===== src/rtl/chain_mon_pkg.sv =====
// Shared types for the chain edge monitor: FSM state encoding and the
// record layout pushed into the record FIFO.
package chain_mon_pkg;

  // Default interval width; the top re-declares the record with its own CNT_W.
  localparam int CNT_W_DEF = 16;

  // Monitor FSM states.
  typedef enum logic [1:0] {
    IDLE  = 2'd0,
    ARMED = 2'd1,
    RUN   = 2'd2,
    STUCK = 2'd3
  } mon_state_e;

  // One activity record: edge polarity, first-edge flag, stall flag, interval.
  typedef struct packed {
    logic                 rise;
    logic                 first;
    logic                 stall;
    logic [CNT_W_DEF-1:0] interval;
  } edge_rec_t;

endpackage


===== src/rtl/chain_edge_monitor_if.sv =====
// Record port of the chain edge monitor.
//
// Handshake: a record transfers on the rising clk edge where rec_valid and
// rec_ready are both 1. Once rec_valid is 1 the rec_* fields hold steady until
// that transfer, and rec_valid never depends combinationally on rec_ready.
interface chain_edge_monitor_if #(
  parameter int CNT_W = 16
) ();

  logic             rec_valid;
  logic             rec_ready;
  logic             rec_rise;
  logic             rec_first;
  logic             rec_stall;
  logic [CNT_W-1:0] rec_interval;

  // Record producer (the monitor).
  modport master (
    output rec_valid,
    output rec_rise,
    output rec_first,
    output rec_stall,
    output rec_interval,
    input  rec_ready
  );

  // Record consumer (the log collector).
  modport slave (
    input  rec_valid,
    input  rec_rise,
    input  rec_first,
    input  rec_stall,
    input  rec_interval,
    output rec_ready
  );

endinterface


===== src/rtl/chain_edge_monitor_rec_fifo.sv =====
// First-word-fall-through record FIFO. Storage is registered and reset, so the
// head entry drives dout directly. Pointers carry one extra wrap bit: equal
// pointers mean empty, equal indices with differing wrap bits mean full.
// A push while full is accepted only when a pop happens in the same cycle.
module rec_fifo
  import chain_mon_pkg::*;
#(
  parameter int  DEPTH = 4,
  parameter type rec_t = edge_rec_t
) (
  input  logic clk,
  input  logic rst_n,
  input  logic push,
  input  rec_t din,
  output logic full,
  input  logic pop,
  output rec_t dout,
  output logic empty
);

  localparam int AW = $clog2(DEPTH);

  logic [AW:0] r_wr_ptr;
  logic [AW:0] r_rd_ptr;
  rec_t        r_mem [DEPTH];

  logic w_rd_en;
  logic w_wr_en;

  assign empty   = (r_wr_ptr == r_rd_ptr);
  assign full    = (r_wr_ptr[AW] != r_rd_ptr[AW]) &&
                   (r_wr_ptr[AW-1:0] == r_rd_ptr[AW-1:0]);
  assign w_rd_en = pop & ~empty;
  assign w_wr_en = push & (~full | w_rd_en);
  assign dout    = r_mem[r_rd_ptr[AW-1:0]];

  // Advance read/write pointers on accepted pops and pushes.
  always_ff @(posedge clk or negedge rst_n) begin
    if (!rst_n) begin
      r_wr_ptr <= '0;
      r_rd_ptr <= '0;
    end else begin
      if (w_wr_en) r_wr_ptr <= r_wr_ptr + 1'b1;
      if (w_rd_en) r_rd_ptr <= r_rd_ptr + 1'b1;
    end
  end

  // Record storage; cleared on reset so the head reads all-zero when empty.
  always_ff @(posedge clk or negedge rst_n) begin
    if (!rst_n) begin
      for (int i = 0; i < DEPTH; i++) r_mem[i] <= '0;
    end else if (w_wr_en) begin
      r_mem[r_wr_ptr[AW-1:0]] <= din;
    end
  end

endmodule


===== src/rtl/chain_edge_monitor.sv =====
// Chain edge monitor: synchronizes the asynchronous delay-chain output,
// times the gap between transitions, flags stalls, and queues one record per
// edge or stall for the log collector.
module chain_edge_monitor
  import chain_mon_pkg::*;
#(
  parameter int CNT_W   = 16,
  parameter int TIMEOUT = 1000,
  parameter int DEPTH   = 4
) (
  input  logic                        clk,
  input  logic                        rst_n,
  input  logic                        en,
  input  logic                        chain_in,
  chain_edge_monitor_if.master        rec,
  output logic [31:0]                 edge_count,
  output logic [15:0]                 drops,
  output logic                        stuck,
  output mon_state_e                  o_dbg_state
);

  // Record layout sized by this instance's interval width.
  typedef struct packed {
    logic             rise;
    logic             first;
    logic             stall;
    logic [CNT_W-1:0] interval;
  } rec_t;

  localparam logic [CNT_W-1:0] TO_LAST = CNT_W'(TIMEOUT - 1);
  localparam logic [CNT_W-1:0] TO_VAL  = CNT_W'(TIMEOUT);

  logic             r_s1;
  logic             r_s2;
  logic             r_s3;
  mon_state_e       r_state;
  mon_state_e       w_state_nxt;
  logic [CNT_W-1:0] r_cnt;
  logic [CNT_W-1:0] w_cnt_inc;
  logic             w_edge;
  logic             w_stall_push;
  logic             w_push;
  logic             w_pop;
  logic             w_full;
  logic             w_empty;
  logic             w_drop;
  rec_t             w_din;
  rec_t             w_dout;
  logic [31:0]      r_edge_count;
  logic [15:0]      r_drops;

  // Two-flop synchronizer plus a history flop for edge detection; runs always.
  always_ff @(posedge clk or negedge rst_n) begin
    if (!rst_n) begin
      r_s1 <= 1'b0;
      r_s2 <= 1'b0;
      r_s3 <= 1'b0;
    end else begin
      r_s1 <= chain_in;
      r_s2 <= r_s1;
      r_s3 <= r_s2;
    end
  end

  // An edge counts only while enabled and out of IDLE.
  assign w_edge       = en && (r_state != IDLE) && (r_s2 != r_s3);
  // Stall fires once, on the cycle the gap reaches TIMEOUT without an edge.
  assign w_stall_push = en && ((r_state == ARMED) || (r_state == RUN)) &&
                        !w_edge && (r_cnt == TO_LAST);
  assign w_cnt_inc    = (&r_cnt) ? r_cnt : r_cnt + 1'b1;

  // FSM state register.
  always_ff @(posedge clk or negedge rst_n) begin
    if (!rst_n) r_state <= IDLE;
    else        r_state <= w_state_nxt;
  end

  // FSM next-state: disable wins, then edges, then the stall timeout.
  always_comb begin
    w_state_nxt = r_state;
    if (!en) begin
      w_state_nxt = IDLE;
    end else begin
      case (r_state)
        IDLE:       w_state_nxt = ARMED;
        ARMED, RUN: begin
          if (w_edge)            w_state_nxt = RUN;
          else if (w_stall_push) w_state_nxt = STUCK;
        end
        STUCK:      if (w_edge) w_state_nxt = RUN;
        default:    w_state_nxt = IDLE;
      endcase
    end
  end

  // Interval counter: held at zero in IDLE, restarted by each edge, saturating.
  always_ff @(posedge clk or negedge rst_n) begin
    if (!rst_n)                       r_cnt <= '0;
    else if (!en || r_state == IDLE)  r_cnt <= '0;
    else if (w_edge)                  r_cnt <= '0;
    else                              r_cnt <= w_cnt_inc;
  end

  // Record assembly: edge records carry polarity and measured gap,
  // stall records carry the fixed TIMEOUT interval.
  always_comb begin
    w_din          = '0;
    w_din.rise     = w_edge & r_s2;
    w_din.first    = w_edge & (r_state == ARMED);
    w_din.stall    = w_stall_push;
    w_din.interval = w_edge ? w_cnt_inc : TO_VAL;
  end

  assign w_push = w_edge | w_stall_push;
  assign w_pop  = rec.rec_ready & ~w_empty;
  assign w_drop = w_push & w_full & ~w_pop;

  rec_fifo #(
    .DEPTH (DEPTH),
    .rec_t (rec_t)
  ) u_rec_fifo (
    .clk   (clk),
    .rst_n (rst_n),
    .push  (w_push),
    .din   (w_din),
    .full  (w_full),
    .pop   (w_pop),
    .dout  (w_dout),
    .empty (w_empty)
  );

  // Statistics: wrapping edge counter (dropped edges included), saturating drops.
  always_ff @(posedge clk or negedge rst_n) begin
    if (!rst_n) begin
      r_edge_count <= '0;
      r_drops      <= '0;
    end else begin
      if (w_edge) r_edge_count <= r_edge_count + 32'd1;
      if (w_drop && (r_drops != 16'hFFFF)) r_drops <= r_drops + 16'd1;
    end
  end

  assign rec.rec_valid    = ~w_empty;
  assign rec.rec_rise     = w_dout.rise;
  assign rec.rec_first    = w_dout.first;
  assign rec.rec_stall    = w_dout.stall;
  assign rec.rec_interval = w_dout.interval;

  assign edge_count  = r_edge_count;
  assign drops       = r_drops;
  assign stuck       = (r_state == STUCK);
  assign o_dbg_state = r_state;

endmodule


===== src/flat_wrapper.sv =====
// flat-port wrapper written by rule: the top's interface ports become plain ports
module chain_edge_monitor_flat import chain_mon_pkg::*;
#(
  parameter int CNT_W   = 16,
  parameter int TIMEOUT = 1000,
  parameter int DEPTH   = 4
)
  (clk, rst_n, en, chain_in, edge_count, drops, stuck, o_dbg_state, rec_rec_valid, rec_rec_rise, rec_rec_first, rec_rec_stall, rec_rec_interval, rec_rec_ready);
  chain_edge_monitor_if #(.CNT_W(CNT_W)) rec_i ();
  input  logic clk;
  input  logic rst_n;
  input  logic en;
  input  logic chain_in;
  output logic [31:0] edge_count;
  output logic [15:0] drops;
  output logic stuck;
  output mon_state_e o_dbg_state;
  output wire logic [$bits(rec_i.rec_valid)-1:0] rec_rec_valid;
  output wire logic [$bits(rec_i.rec_rise)-1:0] rec_rec_rise;
  output wire logic [$bits(rec_i.rec_first)-1:0] rec_rec_first;
  output wire logic [$bits(rec_i.rec_stall)-1:0] rec_rec_stall;
  output wire logic [$bits(rec_i.rec_interval)-1:0] rec_rec_interval;
  input wire logic [$bits(rec_i.rec_ready)-1:0] rec_rec_ready;
  assign rec_rec_valid = rec_i.rec_valid;
  assign rec_rec_rise = rec_i.rec_rise;
  assign rec_rec_first = rec_i.rec_first;
  assign rec_rec_stall = rec_i.rec_stall;
  assign rec_rec_interval = rec_i.rec_interval;
  assign rec_i.rec_ready = rec_rec_ready;
  chain_edge_monitor #(.CNT_W(CNT_W), .TIMEOUT(TIMEOUT), .DEPTH(DEPTH)) u_core (.clk(clk), .rst_n(rst_n), .en(en), .chain_in(chain_in), .rec(rec_i), .edge_count(edge_count), .drops(drops), .stuck(stuck), .o_dbg_state(o_dbg_state));
endmodule

===== config.mk =====
export PLATFORM = asap7
export DESIGN_NAME = chain_edge_monitor_flat
export DESIGN_NICKNAME = d
export VERILOG_FILES = /design/src/rtl/chain_mon_pkg.sv /design/src/rtl/chain_edge_monitor_if.sv /design/src/rtl/chain_edge_monitor_rec_fifo.sv /design/src/rtl/chain_edge_monitor.sv /design/src/flat_wrapper.sv
export SDC_FILE = /design/constraint.sdc
export NUM_CORES = 1
export LEC_CHECK = 0
export BUFFER_PORTS_ARGS = -buffer_cell BUFx2_ASAP7_75t_R
export CAP_MARGIN = 20
export CORE_UTILIZATION = 50
export CORNER = BC
export CTS_CLUSTER_SIZE = 24
export DETAILED_ROUTE_END_ITERATION = 8
export GPL_TIMING_DRIVEN = 0
export PLACE_DENSITY = 0.7
export SYNTH_ARGS = -nofsm -noshare
export SYNTH_HDL_FRONTEND = slang
export SYNTH_SLANG_ARGS = --single-unit

===== constraint.sdc =====
# times in ps, capacitances in fF
create_clock -name clk -period 310 [get_ports clk]
set_clock_uncertainty 10 [all_clocks]
set_input_delay 77.5 -clock clk [delete_from_list [all_inputs] [get_ports clk]]
set_output_delay 77.5 -clock clk [all_outputs]
set_load 2 [all_outputs]

==> results of run 1 <==
## what timing repair did
item,in CTS,in global routing
setup buffers,2,2
endpoints found under the setup margin,19,17
gates resized for setup,16,2
hold endpoints to repair,0,1
hold buffers,0,1
## routing by layer
metal  share of wire  vias up  wire, um  GRT usage
M7                 0        -         0          0
M6                 0        0         0          0
M5             0.022        0        55     0.0224
M4             0.099       65       244     0.0252
M3              0.50      503      1240      0.205
M2              0.38     4725       937      0.251
M1                 -     2994         -          -
## state kept, by name, summed over array words and instances, names as in the netlist
signal	flops
u_core.u_rec_fifo.r_mem	76
u_core.edge_count	32
u_core.drops	16
u_core.r_cnt	16
u_core.u_rec_fifo.r_rd_ptr	3
u_core.u_rec_fifo.r_wr_ptr	3
u_core.o_dbg_state	2
u_core.r_s1	1
u_core.r_s2	1
u_core.r_s3	1
## where the power goes
group / internal (uW) / total [uW] / switching (uW)
Sequential: 971 / 1160 / 188
Clock: 370 / 688 / 317
Combinational: 743 / 1510 / 766
Total: 2080 / 3360 / 1270
## final cells by class
type	instances	area (um2)	area share
Multi-Input combinational cell	486	52.6	0.376
Clock buffer	20	3.85	0.0275
Timing Repair Buffer	82	6.55	0.0468
Sequential cell	151	57.2	0.409
Tap cell	112	3.27	0.0233
Buffer	44	4.11	0.0294
Tie cell	151	6.60	0.0472
Inverter	104	4.56	0.0326
Clock inverter	12	1.12	0.00802
## cells by family (layout without fill, tap and decap cells)
logic type,after synthesis,in the layout,share of synthesized area
simple gates,219,219,0.174
compound gates,208,208,0.190
other cells,1,151,0.000370
xor+xnor,59,59,0.0809
buf+inv,149,262,0.0708
flops,151,151,0.484
## cell usage after synthesis, types with 21 or more instances
| cell | count |
|---|---|
| AO21x1 | 75 |
| INVx1 | 104 |
| NOR2x1 | 28 |
| AOI21x1 | 30 |
| XNOR2x2 | 45 |
| OR3x1 | 25 |
| DFFASRHQNx1 | 151 |
| NAND2x1 | 30 |
| OA21x2 | 21 |
| AND3x1 | 50 |
| BUFx2 | 30 |
| OAI21x1 | 42 |
| OR2x2 | 21 |
## through the flow
| stage | setup TNS (ps) | setup slack, ps |
|---|---|---|
| 2_1_floorplan | 0 | 63.7 |
| 3_3_place_gp | 0 | 27.5 |
| 3_5_place_dp | 0 | 24.6 |
| 4_1_cts | 0 | 1.63 |
| 5_1_grt | -2.56 | -1.77 |
| 6_report | 0 | 3.83 |
## path summary, 6_finish.rpt
check                                                    from                             to  slack (ps)  cells past startpoint
worst max-delay path            u_core.u_rec_fifo.r_rd_ptr[1]            rec_rec_interval[5]           4                      6
max in group asynchronous                               rst_n    u_core.u_rec_fifo.r_mem[14]         186                      2
worst min register to register                    u_core.r_s1                    u_core.r_s2          22                      1
worst max register to register  u_core.u_rec_fifo.r_rd_ptr[1]  u_core.u_rec_fifo.r_wr_ptr[2]          33                      7
min in group clk                                     chain_in                    u_core.r_s1          14                      2
worst min-delay path                                    rst_n          u_core.edge_count[14]           5                      1
## worst register-to-register path, delay by kind of cell, from the launching register on
kind	cells	stage delay, ps
flip-flops	1	47
AND/OR/NAND/NOR	3	94
XOR/XNOR	2	58
buffers and inverters	2	56
==> results.md, run 1 <==
* Status: finished, final reports clean
* Cts bufs inserted at 17
* Sequential share of the synthesized area at 0.484
* Io pins at 76
* Die area at 302 um2
* Post-DR wirelength/cell at 2.13 um
* Share of layout cells above drive strength 1 at 0.279
* Req. time, crit path at 223 ps
* Avg Cell Area, Syn at 0.150 um2
* Worst Hold Class: in -> async
* Ys Warns at 1
* Post-Syn Instances at 787
* CP max-delay cell: DFFASRHQNx1
* Pwr/cell area at 24000 mW/mm2
* Fin cells at 1162
* Rel. slew slack at 0.622
* Cells along the critical path: BUFx6f > BUFx6f > NAND2x1 > OA211x2 > AO21x1 > BUFx2
* Setup-failing EPs final at 0
* Worst-path fanout max at 10
* Gr usage total at 0.103
* Leak pwr at 0.0715 uW
* Register bit total from synthesis at 151
* Post-Place Cells at 1126
* Initial Util at 0.510
* Min Hold Slack at 5.43 ps
* First-pass GRT wire length at 3930 um
* RSZ-0062 raised after global routing: true
* Antenna diodes at 0
* Final Hold Viols at 0
* Arrival time at the worst endpoint at 219 ps
* Port Buffers at 75
* Synthesized area at 118 um2
* Max-cap violations at 0
* CP Buf/Inv Count at 3
* CP endpoint kind: output port
* Largest area contributor in the netlist: DFFASRHQNx1
* Die H at 17.4 um
* CTS root buffer: BUFx4
* Wirelength, routed at 2470 um
* Vias at 8287
* Worst-Margin Slew at 121 ps
* First-pass DRT Iterations at 3
* Synth cell types at 39
* CTS H-tree lvls at 4
* HPWL after DPL at 1770 um
* Area Overhead vs Synth at 18.3%
* Fmax at 3270 MHz
* Routed Antenna Nets at 0
* Iteration-0 DRC Markers at 165
* CTS sink cnt at 151
* Top post-synthesis cells by area: DFFASRHQNx1 (48%), XNOR2x2 (6.1%), AO21x1 (5.5%), OAI21x1 (4.1%), INVx1 (3.8%)
* Fin crit share at 0.988
* Fin nets at 1042
* CTS max path bufs at 2
* Core area at 232 um2
* Final Util at 0.603
* Gp weighted congestion at 0.566
* Max-slew violations at 0
* Cell family with most CP delay: buffers and inverters
* Worst-Skew Late Latency at 64 ps
* CP Launch Type: register
* Final min period at 306 ps
* Total congestion overflow at 0
* FILL cells at 1280
* Num rows at 56
* Peak supply drop at 9.28 mV
* Finished Cell Area at 140 um2
* Die outline width at 17.4 um
* Main flop type after synthesis: DFFASRHQNx1
* Via-to-Cell Ratio at 7.13
* CP dominant cell by count: BUFx6f
* Top-area cell type share of the netlist area at 0.484
* Asr flop ratio synth at 1.00
* Power, Total at 3360 uW
* Vias in the first global route at 7505
* Critical Path Max Stage Delay at 47 ps
* Placed Area at 134 um2
* Residual DRC at 0
* Most frequent cells in the layout: DFFASRHQNx1 (151), TIEHIx1 (151), INVx1 (103), BUFx2 (96), AO21x1 (75)
* Critical path class: reg -> out
* Clock Pin Slew Worst Setup and Hold Paths at 15 ps
* CTS tree: done
* Pin count of the biggest net entering global routing at 60
(Power assumes the default switching activity.)
==> inputs of run 2 (changes only) <==
Settings changed: RECOVER_POWER set to 25.
==> run 2 against run 1 <==
Against the previous run: sequential power hardly changed; via count is 0.13% lower; flip-flop and latch count stayed put; core utilization is 0.22 points lower; global-route usage stayed put; cell count stayed put.
==> results.md, run 2 (synthesized netlist as in run 1, its figures left out) <==
* Status: finished, final reports clean
* Req. time, crit path at 223 ps
* Worst-path fanout max at 10
* Antenna diodes at 0
* Residual DRC at 0
* Critical path class: reg -> out
* Cell family with most CP delay: buffers and inverters
* Most flops, register: u_core.u_rec_fifo.r_mem
* Num rows at 56
* Fin nets at 1042
* Die outline width at 17.4 um
* Vias at 8276
* Placed Area at 134 um2
* Final Hold Viols at 0
* R2R depth at 7
* Power, Total at 3350 uW
* Worst-Margin Slew at 222 ps
* Peak supply drop at 9.28 mV
* CTS root buffer: BUFx4
* Io pins at 76
* Total congestion overflow at 0
* Max-cap violations at 0
* Gp weighted congestion at 0.566
* First-pass DRT Iterations at 4
* CP endpoint kind: output port
* Vias in the first global route at 7505
* Max-slew violations at 0
* Finished Cell Area at 139 um2
* Worst Hold Class: in -> async
* Final min period at 306 ps
* Fin crit share at 0.986
* Wirelength, routed at 2470 um
* Routed Antenna Nets at 0
* CP Buf/Inv Count at 3
* Post-DR wirelength/cell at 2.13 um
* Die H at 17.4 um
* Pin count of the biggest net entering global routing at 60
* Setup-failing EPs final at 0
* Die area at 302 um2
* Gr usage total at 0.103
* Most frequent cells in the layout: DFFASRHQNx1 (151), TIEHIx1 (151), INVx1 (103), BUFx2 (99), AO21x1 (75)
* Initial Util at 0.510
* Via-to-Cell Ratio at 7.12
* FILL cells at 1286
* Worst-Skew Late Latency at 64 ps
* Final Util at 0.601
* CTS tree: done
* CTS max path bufs at 2
* Arrival time at the worst endpoint at 218 ps
* Port Buffers at 75
* Pwr/cell area at 24100 mW/mm2
* R2R Path Start: u_core.u_rec_fifo.r_rd_ptr[1]
* CP Launch Type: register
* Fmax at 3270 MHz
* CP max-delay cell: DFFASRHQNx1
* CTS sink cnt at 151
* First-pass GRT wire length at 3930 um
* Area Overhead vs Synth at 17.9%
* Rel. slew slack at 0.306
* FF-to-FF End: u_core.u_rec_fifo.r_wr_ptr[2]
* CTS H-tree lvls at 4
* RSZ-0062 raised after global routing: true
* CP dominant cell by count: BUFx6f
* HPWL after DPL at 1770 um
* Clock Pin Slew Worst Setup and Hold Paths at 15 ps
* Cells along the critical path: BUFx6f > BUFx6f > NAND2x1 > OA211x2 > AO21x1 > BUFx2
* Core area at 232 um2
* Cts bufs inserted at 17
* Critical Path Max Stage Delay at 47 ps
* Max reg flops at 76
* Leak pwr at 0.0709 uW
* FF-to-FF setup slack at 32 ps
* Iteration-0 DRC Markers at 166
* Min Hold Slack at 13.8 ps
* Share of layout cells above drive strength 1 at 0.279
==> run 2: changes by cell type in the layout (fill, tap and decap cells not counted) <==
cell / delta
BUFx16f: -2
BUFx2: +3
BUFx3: -1
==> run 2: area by class of cell <==
| class | instances | area (um2) | area share |
|---|---|---|---|
| clock inverters | 12 | 1.12 | 0.00805 |
| multi-input cells | 486 | 52.6 | 0.377 |
| flip-flops and latches | 151 | 57.2 | 0.411 |
| plain buffers | 44 | 4.11 | 0.0295 |
| inverters | 104 | 4.56 | 0.0327 |
| repair buffers | 82 | 6.04 | 0.0433 |
| tie cells | 151 | 6.60 | 0.0474 |
| clock buffers | 20 | 3.85 | 0.0276 |
| well taps | 112 | 3.27 | 0.0234 |
==> run 2: worst max-delay path by stage <==
stage                                        startpoint             endpoint  slack (ps)  cells past startpoint
after floorplan           u_core.u_rec_fifo.r_rd_ptr[1]        rec_rec_first          64                      5
after global placement    u_core.u_rec_fifo.r_rd_ptr[1]  rec_rec_interval[6]          28                      6
after detailed placement  u_core.u_rec_fifo.r_rd_ptr[1]  rec_rec_interval[6]          25                      6
after CTS                 u_core.u_rec_fifo.r_rd_ptr[1]  rec_rec_interval[5]           2                      6
after global routing      u_core.u_rec_fifo.r_rd_ptr[1]  rec_rec_interval[5]          -2                      6
final                     u_core.u_rec_fifo.r_rd_ptr[1]  rec_rec_interval[5]           4                      6
==> run 2: where the power goes <==
group          switching, uW  leakage, uW  internal, uW  total [uW]
Clock                    318      0.00450           370         688
Sequential               188       0.0176           973        1160
Combinational            764       0.0488           740        1500
==> run 2: routing by layer <==
layer | vias up | global-route usage | routed length [um]
M6 | 0 | 0 | 0
M2 | 4686 | 0.251 | 928
M1 | 2994 | - | -
M4 | 65 | 0.0252 | 253
M3 | 531 | 0.205 | 1230
M5 | 0 | 0.0224 | 55
M7 | - | 0 | 0
==> run 2: per-stage QoR <==
stage          instances  setup WS [ps]  setup TNS (ps)
4_1_cts             1159           1.63               0
3_5_place_dp        1126           24.6               0
2_1_floorplan        937           63.7               0
5_1_grt             1162          -1.77           -2.56
3_3_place_gp        1124           27.5               0
6_report            1162           4.24               0
==> run 2: worst register-to-register path, stage by stage (launching register included) <==
cell	delay, ps
DFFASRHQNx1	47
BUFx3	27
XOR2x2	26
OR4x2	40
AND3x1	37
NAND2x1	18
BUFx2	30
XOR2x2	32
==> run 2: repair_timing <==
item	4_1_cts	5_1_grt
hold buffers	0	1
setup endpoints to repair	19	17
cloned	0	0
endpoints found under the hold margin	0	1
gates resized for setup	16	2
setup buffers	2	2
